==> src/rtl/accu_sum_fifo_pkg.sv <==
// Shared definitions for consumers of the 4-sample accumulator output:
// default widths and the round-half-up mean used to turn a 4-sample sum into an average.
package accu_sum_fifo_pkg;

    localparam int SUM_W_DEF  = 10;
    localparam int MEAN_W_DEF = SUM_W_DEF - 2;
    localparam int DEPTH_DEF  = 4;

    // Divide a 4-sample sum by four, rounding halves upward; 1020 maps to 255.
    function automatic logic [MEAN_W_DEF-1:0] mean_round(input logic [SUM_W_DEF-1:0] x);
        logic [SUM_W_DEF:0] t;
        t = {1'b0, x} + (SUM_W_DEF+1)'(2);
        return t[MEAN_W_DEF+1:2];
    endfunction

endpackage

==> src/rtl/accu_fifo_ctrl.sv <==
// FIFO bookkeeping for accu_sum_fifo: pointers, occupancy, push/pop qualification
// and the sticky overflow flag for sums that arrive while the FIFO is full.
module accu_fifo_ctrl
    import accu_sum_fifo_pkg::*;
#(
    parameter int DEPTH = DEPTH_DEF,
    localparam int PTR_W = $clog2(DEPTH),
    localparam int LVL_W = PTR_W + 1
) (
    input  logic             clk,
    input  logic             rst_n,
    input  logic             sum_valid,
    input  logic             out_ready,
    input  logic             clr_ovf,
    output logic             push,
    output logic [PTR_W-1:0] wr_ptr,
    output logic [PTR_W-1:0] rd_ptr,
    output logic [LVL_W-1:0] level,
    output logic             full,
    output logic             empty,
    output logic             out_valid,
    output logic             overflow
);

    logic pop;
    logic drop;

    // Status comes from the level counter, so pointer equality is never ambiguous.
    assign full      = (level == LVL_W'(DEPTH));
    assign empty     = (level == '0);
    assign out_valid = !empty;

    // A full FIFO still accepts a sum when the head leaves in the same cycle.
    assign pop  = out_valid && out_ready;
    assign push = sum_valid && (!full || pop);
    assign drop = sum_valid && !push;

    always_ff @(posedge clk or negedge rst_n) begin
        if (!rst_n) begin
            wr_ptr <= '0;
            rd_ptr <= '0;
            level  <= '0;
        end else begin
            if (push) begin
                wr_ptr <= wr_ptr + PTR_W'(1);
            end
            if (pop) begin
                rd_ptr <= rd_ptr + PTR_W'(1);
            end
            if (push && !pop) begin
                level <= level + LVL_W'(1);
            end else if (pop && !push) begin
                level <= level - LVL_W'(1);
            end
        end
    end

    // A drop in the same cycle as a clear leaves the flag set.
    always_ff @(posedge clk or negedge rst_n) begin
        if (!rst_n) begin
            overflow <= 1'b0;
        end else if (drop) begin
            overflow <= 1'b1;
        end else if (clr_ovf) begin
            overflow <= 1'b0;
        end
    end

endmodule

==> src/rtl/accu_sum_fifo.sv <==
// Buffers pulse-qualified accumulator sums and hands them, with their rounded
// mean, to a consumer over valid/ready.
module accu_sum_fifo
    import accu_sum_fifo_pkg::*;
#(
    parameter int DEPTH  = DEPTH_DEF,
    parameter int SUM_W  = SUM_W_DEF,
    parameter int MEAN_W = SUM_W - 2
) (
    input  logic                     clk,
    input  logic                     rst_n,
    input  logic [SUM_W-1:0]         sum_in,
    input  logic                     sum_valid,
    input  logic                     out_ready,
    input  logic                     clr_ovf,
    output logic                     out_valid,
    output logic [SUM_W-1:0]         out_sum,
    output logic [MEAN_W-1:0]        out_mean,
    output logic [$clog2(DEPTH):0]   level,
    output logic                     full,
    output logic                     empty,
    output logic                     overflow
);

    localparam int PTR_W = $clog2(DEPTH);

    logic             push;
    logic [PTR_W-1:0] wr_ptr;
    logic [PTR_W-1:0] rd_ptr;
    logic [SUM_W-1:0] mem [DEPTH];

    accu_fifo_ctrl #(
        .DEPTH (DEPTH)
    ) u_ctrl (
        .clk       (clk),
        .rst_n     (rst_n),
        .sum_valid (sum_valid),
        .out_ready (out_ready),
        .clr_ovf   (clr_ovf),
        .push      (push),
        .wr_ptr    (wr_ptr),
        .rd_ptr    (rd_ptr),
        .level     (level),
        .full      (full),
        .empty     (empty),
        .out_valid (out_valid),
        .overflow  (overflow)
    );

    // Storage carries data only; validity is tracked entirely by the controller.
    always_ff @(posedge clk) begin
        if (push) begin
            mem[wr_ptr] <= sum_in;
        end
    end

    assign out_sum = mem[rd_ptr];

    generate
        if (SUM_W == SUM_W_DEF && MEAN_W == MEAN_W_DEF) begin : g_mean_pkg
            assign out_mean = mean_round(out_sum);
        end else begin : g_mean_generic
            logic [SUM_W:0] mean_sum;
            assign mean_sum = {1'b0, out_sum} + (SUM_W+1)'(2);
            assign out_mean = mean_sum[MEAN_W+1:2];
        end
    endgenerate

endmodule

==> config.mk <==
export PLATFORM = ihp-sg13g2
export DESIGN_NAME = accu_sum_fifo
export DESIGN_NICKNAME = d
export VERILOG_FILES = /design/src/rtl/accu_sum_fifo_pkg.sv /design/src/rtl/accu_fifo_ctrl.sv /design/src/rtl/accu_sum_fifo.sv
export SDC_FILE = /design/constraint.sdc
export NUM_CORES = 1
export LEC_CHECK = 0
export BUFFER_PORTS_ARGS = -buffer_cell sg13g2_buf_2
export CAP_MARGIN = 25
export CORE_MARGIN = 20
export CORE_UTILIZATION = 30
export CTS_CLUSTER_SIZE = 6
export DETAILED_ROUTE_END_ITERATION = 6
export PLACE_DENSITY = 0.54
export SYNTH_ARGS = -nofsm -noshare
export SYNTH_HDL_FRONTEND = slang
export SYNTH_SLANG_ARGS = --single-unit
==> constraint.sdc <==
create_clock -name clk -period 1.05 [get_ports clk]
set_input_delay 0 -clock clk [delete_from_list [all_inputs] [get_ports clk]]
set_output_delay 0 -clock clk [all_outputs]
set_load 0.01 [all_outputs]
==> results.ini, run 1 <==
[global_route]
vias_in_the_first_global_route=1771
first_pass_grt_wire_length_um=11600
globalRouteTotalUtil_pct=4.19
grt_max_degree=9
number_of_antenna_violations_at_the_first_check_in_global_routing=0
grt_overflow=0

[sta]
drv_fanout=0
fmax_mhz=770
timing.clock.skew_ns=0.00927
report.final.hold_viol_count=0
finalSetupViolations=9
rsz_0062_raised_after_global_routing=true
timing.max_slew.rel_slack_pct=94.2
fin_setup_tns_ns=-1.29
timing_max_transition_violations_final=0
layout_worst_path_cycle_share_pct=124
final_critical_path_required_period_ns=1.30
timing.final.ws_setup_ns=-0.248
max_slew.worst_pin.slew_ns=0.147

[synthesis]
netlist_instances=173
yosys.cell_types.count=23
synth.cell_area_um2=4240
syn-mean-instance-area_um2=24.5
yosys_register_bits=48
ys.flop_type=sg13g2_dfrbpq_1
synth-warning-count=1
yosysTopAreaCellShare_pct=55.5
yosysSeqAreaShare_pct=55.5
synthDominantAreaCellType=sg13g2_dfrbpq_1
synthTopCellsByArea=sg13g2_dfrbpq_1 55%, sg13g2_mux2_1 17%, sg13g2_mux4_1 9.0%, sg13g2_xnor2_1 2.4%, sg13g2_buf_16 2.1%

[layout]
multiInputGateArea_um2=1730
post_synthesis_to_final_layout_area_growth_pct=30.4
final-instance-count-excl-fill=301
antenna-diode-count=0
layout.nets=311
num-fill-cells=833
sequential_cell_area_um2=2360
finalCoreUtilization_pct=41.1
fraction_of_final_layout_cells_with_drive_strength_greater_than_1_pct=26.6

[floorplanning]
start_util_pct=31.5
floorplan.io_pins=40
floorplan.rows=30
die_y_um=159
n_tap_cell=0
core_area_um2=13400
die_area_um2=25200
floorplan.die.width_um=159

[routing]
antenna_left=0
dr_total_vias=1568
route.detailed.vias_per_inst=5.21
drc=0
drt_iter0_markers=42
wl_um=7350
first_pass_iters=4
post_drt_wl_per_cell_um=24.4

[cts]
cts_tree=done
ctsHtreeMaxLevel=3
cts_inserted_buffers=9
cts_root_buffer=sg13g2_buf_4
clkSinkCount=48
clk_path_buf_depth=2
insertion_delay_ns=0.24
clkTransAtPathRegs_ns=0.05

[placement]
place_inst=270
globalplace.congestion=0.496
buffer_ports.inserted=39
detailedPlacementHpwl_um=5610
dp_slack_ns=-0.0130

[worst_setup_path]
timing.critical_path.arrival_ns=1.30
cp_data_required_time_ns=1.05
timing.setup.critical_path_class=reg -> out
worst_setup_path_end_kind=primary output
peak_fanout_along_the_critical_path=6
setup.worst_path.start_class=flop

[pwr]
leakagePower_nw=527
total_design_power_mw=8.51
power.density_cell_area_nw_per_um2=1540
irDropWorstVdd_mv=13.1

[status]
outcome=finished with violations
violations_in_the_final_reports=negative setup slack

[run]
maxCapViolations=0

[worst_hold_path]
timing.hold.worst.class=in -> reg

[critical path, cell delays in order (launching register included)]
cell	delay [ns]
sg13g2_dfrbpq_2	0.24
sg13g2_mux4_1	0.23
sg13g2_nand4_1	0.16
sg13g2_buf_4	0.13
sg13g2_nor3_2	0.09
sg13g2_xor2_1	0.12
sg13g2_buf_2	0.10
[kinds of logic after synthesis]
logic type | count (synthesis) | synth area share, %
other | 1 | 0.171
muxes | 50 | 26.1
buffers and inverters | 16 | 4.41
xor gates and xnor gates | 12 | 4.11
DFF | 48 | 55.5
and+or+nand+nor | 35 | 7.28
AOI/OAI and AO/OA | 11 | 2.44
[flip-flops by register name (all words and copies together) (netlist names)]
register / flops
mem: 40
u_ctrl.level: 3
u_ctrl.rd_ptr: 2
u_ctrl.wr_ptr: 2
u_ctrl.overflow: 1
[what timing repair did]
item / in CTS / in global routing
hold endpoints to repair: 41 / 0
endpoints found under the setup margin: 21 / 47
setup buffers: 6 / 6
hold buffers: 11 / 0
pin swaps: 2 / 7
cloned: 0 / 0
gates resized for setup: 7 / 20
[per-stage QoR]
stage               hold slack (ns)  instance area (µm²)
finish                      0.00850                 5530
global route               0.000488                 5530
detailed placement            0.144                 5020
floorplan                    0.0810                 4540
CTS                         0.00379                 5420
global placement              0.142                 5020
[layout make-up]
| class | instances | share of cell area [%] |
|---|---|---|
| Timing Repair Buffer | 82 | 16.7 |
| Clock buffer | 16 | 3.28 |
| Multi-Input combinational cell | 108 | 31.4 |
| Inverter | 7 | 0.689 |
| Tie cell | 40 | 5.25 |
| Sequential cell | 48 | 42.7 |
[routing by layer]
metal / wire length, µm / up-vias / global-route usage [%]
Metal1: - / 873 / -
Metal2: 3970 / 691 / 10.4
Metal3: 3370 / 4 / 6.80
Metal4: 13 / 0 / 0
Metal5: 0 / - / 0
[where the power goes]
group          internal, mW  switching (mW)
registers              3.71           0.371
logic                  2.17            1.45
clock network         0.390           0.419
total                  6.28            2.24
[synthesized netlist by cell type, types with 3 or more instances]
master and number:
sg13g2_mux4_1 10, sg13g2_inv_1 7, sg13g2_nand3_1 9, sg13g2_nor3_1 3, sg13g2_dfrbpq_1 48, sg13g2_mux2_1 40
sg13g2_o21ai_1 6, sg13g2_a21oi_1 4, sg13g2_xnor2_1 7, sg13g2_xor2_1 5, sg13g2_nor2b_1 3, sg13g2_nand2_1 6
sg13g2_nor2_1 7, sg13g2_buf_1 6
[final timing paths]
| check | startpoint | end | slack [ns] | cells past startpoint |
|---|---|---|---|---|
| setup / recovery | u_ctrl.rd_ptr[0] | out_mean[7] | -0.25 | 6 |
| hold / removal | sum_valid | u_ctrl.wr_ptr[1] | 0.009 | 4 |
| setup reg to reg | u_ctrl.level[2] | mem[0][1] | 0.05 | 5 |
| hold reg to reg | u_ctrl.overflow | u_ctrl.overflow | 0.29 | 2 |
| max in group asynchronous | rst_n | u_ctrl.rd_ptr[0] | 1.00 | 1 |
| min in group asynchronous | rst_n | u_ctrl.level[1] | 0.03 | 1 |
[cells in the final DEF (no fill, tap or decap), drive strengths merged]
| cell | Yosys | final |
|---|---|---|
| or2 | 1 | 1 |
| a21oi | 4 | 4 |
| nor2b | 3 | 3 |
| dlygate4sd3 | 0 | 11 |
| nor2 | 7 | 7 |
| mux4 | 10 | 10 |
| and2 | 2 | 2 |
| o21ai | 6 | 6 |
| inv | 7 | 7 |
| buf | 9 | 87 |
| mux2 | 40 | 40 |
| xor2 | 5 | 5 |
| nand4 | 2 | 2 |
| xnor2 | 7 | 7 |
| a21o | 1 | 1 |
| tiehi | 1 | 40 |
| nand2 | 6 | 6 |
| dfrbpq | 48 | 48 |
| nand3 | 9 | 9 |
| nor3 | 4 | 4 |
| and3 | 1 | 1 |
Power figures use the tool's default switching activity.
==> inputs of run 2 (changes only) <==
- ABC_AREA: default -> 1
- PLACE_DENSITY: 0.54 -> 0.53
==> run 2 against run 1 <==
The run still ends with negative setup slack unresolved. Critical path type unchanged. Combinational power up 17%. Synthesized area up 6.9%. First-iteration DRC count up 67%.
==> results.ini, run 2 <==
[status]
outcome=finished with violations
violations_in_the_final_reports=negative setup slack

[sta]
timing.max_slew.rel_slack_pct=93.3
finalSetupViolations=18
timing.final.ws_setup_ns=-0.418
layout_worst_path_cycle_share_pct=140
timing.clock.skew_ns=0.00462
fmax_mhz=681
final.hold.worst_slack_ns=0.00946
fin_setup_tns_ns=-2.61
max_slew.worst_pin.slew_ns=0.169
report.final.hold_viol_count=0
rsz_0062_raised_after_global_routing=true
timing_max_transition_violations_final=0
final_critical_path_required_period_ns=1.47
drv_fanout=0

[worst_setup_path]
peak_fanout_along_the_critical_path=8
timing.setup.critical_path_class=reg -> out
timing.critical_path.arrival_ns=1.47
setup.worst_path.start_class=flop
cp_data_required_time_ns=1.05
worst_setup_path_end_kind=primary output

[layout]
mostFrequentLayoutCells=50 x sg13g2_nand2_1, 48 x sg13g2_buf_2, 45 x sg13g2_dfrbpq_1
max_ffs_per_register=40
sequential_cell_area_um2=2360
final-instance-count-excl-fill=438
antenna-diode-count=0
post_synthesis_to_final_layout_area_growth_pct=40.2
biggestRegsByFlops=mem x40, u_ctrl.level x3
fraction_of_final_layout_cells_with_drive_strength_greater_than_1_pct=34.0
multiInputGateArea_um2=1870
layout.nets=448
largest_register=mem
finalInstanceArea_um2=6350
num-fill-cells=909
mostFrequentLayoutCell=sg13g2_nand2_1

[placement]
area_of_placed_instances_um2=5440
buffer_ports.inserted=39
detailedPlacementHpwl_um=6510
place_inst=401
globalplace.congestion=0.497
dp_slack_ns=-0.175

[floorplanning]
die_y_um=163
die_area_um2=26500
start_util_pct=31.6
n_tap_cell=0
floorplan.io_pins=40
core_area_um2=14300
floorplan.die.width_um=163
floorplan.rows=31

[synthesis]
synthTopCellsByArea=sg13g2_dfrbpq_1 52%, sg13g2_nand2_1 10%, sg13g2_o21ai_1 7.8%, sg13g2_a21oi_1 3.6%, sg13g2_nand3_1 3.4%
synthTopCellsByCount=63 x sg13g2_nand2_1, 48 x sg13g2_dfrbpq_1, 39 x sg13g2_o21ai_1, 27 x sg13g2_inv_1
ys.flop_type=sg13g2_dfrbpq_1
yosysSeqAreaShare_pct=51.9
netlist_instances=285
yosys.cell_count.top_type=sg13g2_nand2_1
synthDominantAreaCellType=sg13g2_dfrbpq_1
yosysTopAreaCellShare_pct=51.9
synth.cell_area_um2=4530
syn-mean-instance-area_um2=15.9
yosys.cell_types.count=27
yosys_register_bits=48
synth-warning-count=1

[cts]
clkTransAtPathRegs_ns=0.05
cts_root_buffer=sg13g2_buf_4
clk_path_buf_depth=2
ctsHtreeMaxLevel=3
insertion_delay_ns=0.23
cts_inserted_buffers=9
clkSinkCount=48
cts_tree=done

[routing]
antenna_left=0
route.detailed.vias_per_inst=4.79
wl_um=8540
first_pass_iters=4
post_drt_wl_per_cell_um=19.5
drc=0
dr_total_vias=2099
drt_iter0_markers=70

[global_route]
number_of_antenna_violations_at_the_first_check_in_global_routing=0
vias_in_the_first_global_route=2209
grt_overflow=0
globalRouteTotalUtil_pct=4.50
grt_max_degree=9
first_pass_grt_wire_length_um=13300

[pwr]
power.density_cell_area_nw_per_um2=1420
irDropWorstVdd_mv=42.4
leakagePower_nw=535

[worst_hold_path]
timing.hold.worst.class=in -> reg

[run]
maxCapViolations=0

run 2: metrics by stage:
step | total power [mW] | util [%]
6_report | 9.03 | 44.3
3_3_place_gp | 7.47 | 37.9
5_1_grt | 9.63 | 44.3
2_1_floorplan | 6.18 | -
4_1_cts | 8.50 | 40.9
3_5_place_dp | 7.52 | 37.9
run 2: cell type report:
cell class / count / area share, %
Tie cell: 40 / 4.57
Timing Repair Buffer: 113 / 22.8
Multi-Input combinational cell: 191 / 29.4
Clock buffer: 16 / 2.86
Sequential cell: 48 / 37.1
Inverter: 30 / 3.23
run 2: what timing repair did:
action,CTS,global route
hold buffers,8,1
gates resized for setup,18,69
pin swaps,5,16
hold endpoints to repair,13,1
setup buffers,7,9
endpoints found under the setup margin,46,58
run 2: per-layer routing:
| metal | up-vias | global-route usage, % | wire length (µm) |
|---|---|---|---|
| Metal2 | 879 | 11.2 | 4880 |
| Metal1 | 1208 | - | - |
| Metal5 | - | 0 | 0 |
| Metal3 | 12 | 7.11 | 3550 |
| Metal4 | 0 | 0.138 | 107 |
run 2: logic make-up (layout without fill, tap and decap cells):
logic type / Yosys count / count (layout) / synth area share [%]
other: 1 / 40 / 0.160
buffers and inverters: 45 / 159 / 10.4
AND/OR/NAND/NOR: 119 / 119 / 21.5
AO/OA/AOI/OAI: 60 / 60 / 12.2
XOR/XNOR: 12 / 12 / 3.84
flip-flops: 48 / 48 / 51.9
run 2: final timing paths:
kind / start / endpoint / slack (ns) / cells past startpoint
setup / recovery: u_ctrl.rd_ptr[0] / out_mean[6] / -0.42 / 11
hold / removal: sum_in[1] / mem[3][1] / 0.009 / 3
setup reg to reg: u_ctrl.level[1] / mem[1][0] / -0.02 / 10
hold reg to reg: u_ctrl.wr_ptr[0] / u_ctrl.wr_ptr[0] / 0.29 / 1
max in group asynchronous: rst_n / u_ctrl.wr_ptr[1] / 0.99 / 1
min in group asynchronous: rst_n / u_ctrl.level[1] / 0.03 / 1
run 2: critical path: stages, from the launching register on:
cell and delay, ns:
sg13g2_dfrbpq_2 0.21, sg13g2_buf_8 0.09, sg13g2_inv_16 0.03, sg13g2_buf_8 0.06, sg13g2_nand2_2 0.03, sg13g2_nand3_1 0.04, sg13g2_and2_2 0.11, sg13g2_nand4_1 0.17
sg13g2_buf_4 0.13, sg13g2_nor3_2 0.11, sg13g2_xor2_1 0.14, sg13g2_buf_2 0.11
run 2: power breakdown:
group | internal, mW | switching (mW) | total, mW
Sequential | 3.64 | 0.330 | 3.97
Combinational | 2.19 | 2.05 | 4.24
Clock | 0.390 | 0.429 | 0.820
==> inputs of run 3 (changes only) <==
- CORE_ASPECT_RATIO: default -> 1.2
- CTS_CLUSTER_DIAMETER: default -> 80
==> run 3 against run 2 <==
The flow still finishes with violations (negative setup slack). Sequential power rose by 1%. Count of clock-buffer cells in the layout did not move. Sequential cell count did not move. Die area rose by 0.15%. Non-clock buffer count rose by 32. Via count rose by 9.2%. Setup slack got worse by 0.0045 ns.
==> results.ini, run 3 (synthesis results as in run 2) <==
[routing]
antenna_left=0
drt_iter0_markers=89
route.detailed.vias_per_inst=4.88
routed_length_on_metal2_um=5100
first_pass_iters=4
route.metal4.wl_um=31
wl_metal3_um=3970
wl_um=9100
post_drt_wl_per_cell_um=19.4
drc=0
dr_total_vias=2292

[sta]
layout_worst_path_cycle_share_pct=140
timing.max_slew.rel_slack_pct=94.4
final_critical_path_required_period_ns=1.47
timing.clock.skew_ns=0.00262
drv_fanout=0
max_slew.worst_pin.slew_ns=0.141
fmax_mhz=679
report.final.hold_viol_count=0
finalSetupViolations=18
timing.final.ws_setup_ns=-0.422
timing_max_transition_violations_final=0
rsz_0062_raised_after_global_routing=true

[worst_setup_path]
setup.worst_path.start_class=flop
worst_setup_slack_for_register_to_register_paths_ns=-0.01
worstPathCellList=buf_8, inv_16, buf_16, nand2_2, nand3_1, and2_2, nand4_1, buf_4, nor2_1, nand3_1, nand2_1, nand2_1, buf_2
max_stage_delay_ns=0.23
worst_setup_path_end_kind=primary output
timing.setup.critical_path_class=reg -> out
category_of_cells_accounting_for_the_largest_share_of_critical_path_delay=simple AND/OR/NAND/NOR gates
timing.critical_path.buf_inv=5
worst_flop_to_flop_path_endpoint=mem[1][0]
cp_data_required_time_ns=1.05
rr_startpoint=u_ctrl.level[0]
library_cell_contributing_the_largest_single_delay_on_the_critical_path=sg13g2_dfrbpq_2
peak_fanout_along_the_critical_path=7
timing.critical_path.arrival_ns=1.47
worst_r2r_path_depth=10

[layout]
sequential_cell_area_um2=2360
biggestRegsByFlops=mem x40, u_ctrl.level x3
mostFrequentLayoutCell=sg13g2_buf_1
max_ffs_per_register=40
fraction_of_final_layout_cells_with_drive_strength_greater_than_1_pct=34.3
post_synthesis_to_final_layout_area_growth_pct=50.6
mostFrequentLayoutCells=60 x sg13g2_buf_1, 49 x sg13g2_buf_2, 45 x sg13g2_dfrbpq_1
antenna-diode-count=0
multiInputGateArea_um2=1870
layout.nets=480
num-fill-cells=878
largest_register=mem

[pwr]
power.density_cell_area_nw_per_um2=1450
total_design_power_mw=9.92
leakagePower_nw=519
irDropWorstVdd_mv=15.5

[placement]
detailedPlacementHpwl_um=6610
dp_slack_ns=-0.197
globalplace.congestion=0.541
buffer_ports.inserted=39

[floorplanning]
core_area_um2=14400
die_y_um=175
die_area_um2=26600
floorplan.die.width_um=152
floorplan.io_pins=40
start_util_pct=31.5
n_tap_cell=0
floorplan.rows=34

[cts]
clk_path_buf_depth=2
insertion_delay_ns=0.23
ctsHtreeMaxLevel=3
clkTransAtPathRegs_ns=0.05
clkSinkCount=48
cts_inserted_buffers=9
cts_tree=done
cts_root_buffer=sg13g2_buf_4

[status]
outcome=finished with violations
violations_in_the_final_reports=negative setup slack

[worst_hold_path]
hold_path_end=mem[3][5]
hold_path_depth=3
origin_of_the_worst_min_delay_path=sum_in[5]
timing.hold.worst.class=in -> reg

[global_route]
first_pass_grt_wire_length_um=13700
grt_overflow=0
vias_in_the_first_global_route=2303
grt_max_degree=9
globalRouteTotalUtil_pct=4.54
number_of_antenna_violations_at_the_first_check_in_global_routing=0

[run]
maxCapViolations=0

[run 3: metrics by stage]
step / cells / TNS (ns) / utilization [%] / hold WS (ns) / cell area, µm²
2_1_floorplan: 324 / 0 / - / 0.0970 / 4830
3_3_place_gp: 407 / -0.740 / 38.4 / 0.191 / 5520
3_5_place_dp: 407 / -0.824 / 38.4 / 0.198 / 5520
4_1_cts: 447 / -3.52 / 41.9 / 0.000765 / 6030
5_1_grt: 470 / -7.35 / 47.5 / 0.000568 / 6830
6_report: 470 / -2.96 / 47.5 / 0.0145 / 6830
[run 3: layout make-up]
cell class,count,share of cell area (%)
clock buffer,16,2.66
inverter,30,3.06
multi-input combinational,191,27.5
sequential,48,34.5
tie,40,4.25
timing repair buffer,145,28.0
[run 3: per-layer routing]
metal   track usage, %  vias up  part of all wire (%)
Metal5               0        -                     0
Metal4               0        0                  0.34
Metal3            7.44       14                    44
Metal2            11.1     1005                    56
Metal1               -     1273                     -
[run 3: worst max-delay path by stage]
stage	start	endpoint	slack, ns	cells past startpoint
2_1_floorplan	u_ctrl.level[0]	u_ctrl.level[2]	0.0007	8
3_3_place_gp	u_ctrl.rd_ptr[0]	out_mean[7]	-0.19	10
3_5_place_dp	u_ctrl.rd_ptr[0]	out_mean[7]	-0.20	10
4_1_cts	u_ctrl.rd_ptr[0]	out_mean[7]	-0.46	10
5_1_grt	u_ctrl.rd_ptr[0]	out_mean[7]	-0.58	13
6_report	u_ctrl.rd_ptr[0]	out_mean[7]	-0.42	13
[run 3: tightest hold or removal path, stage by stage]
cell,delay (ns)
sg13g2_buf_2,0.06
sg13g2_inv_1,0.09
sg13g2_a21oi_2,0.07
[run 3: timing repair]
| action | CTS | global route |
|---|---|---|
| endpoints found under the setup margin | 37 | 56 |
| setup buffers | 16 | 28 |
| hold buffers | 9 | 1 |
| gates cloned | 0 | 0 |
| pin swaps | 9 | 16 |
| gates resized for setup | 15 | 87 |
| hold endpoints to repair | 20 | 1 |
[run 3: power breakdown]
part           internal (mW)  total [mW]  switching, mW
Sequential              3.64        4.01          0.366
Clock                  0.390       0.806          0.416
Combinational           2.86        5.11           2.24
Total                   6.90        9.92           3.03
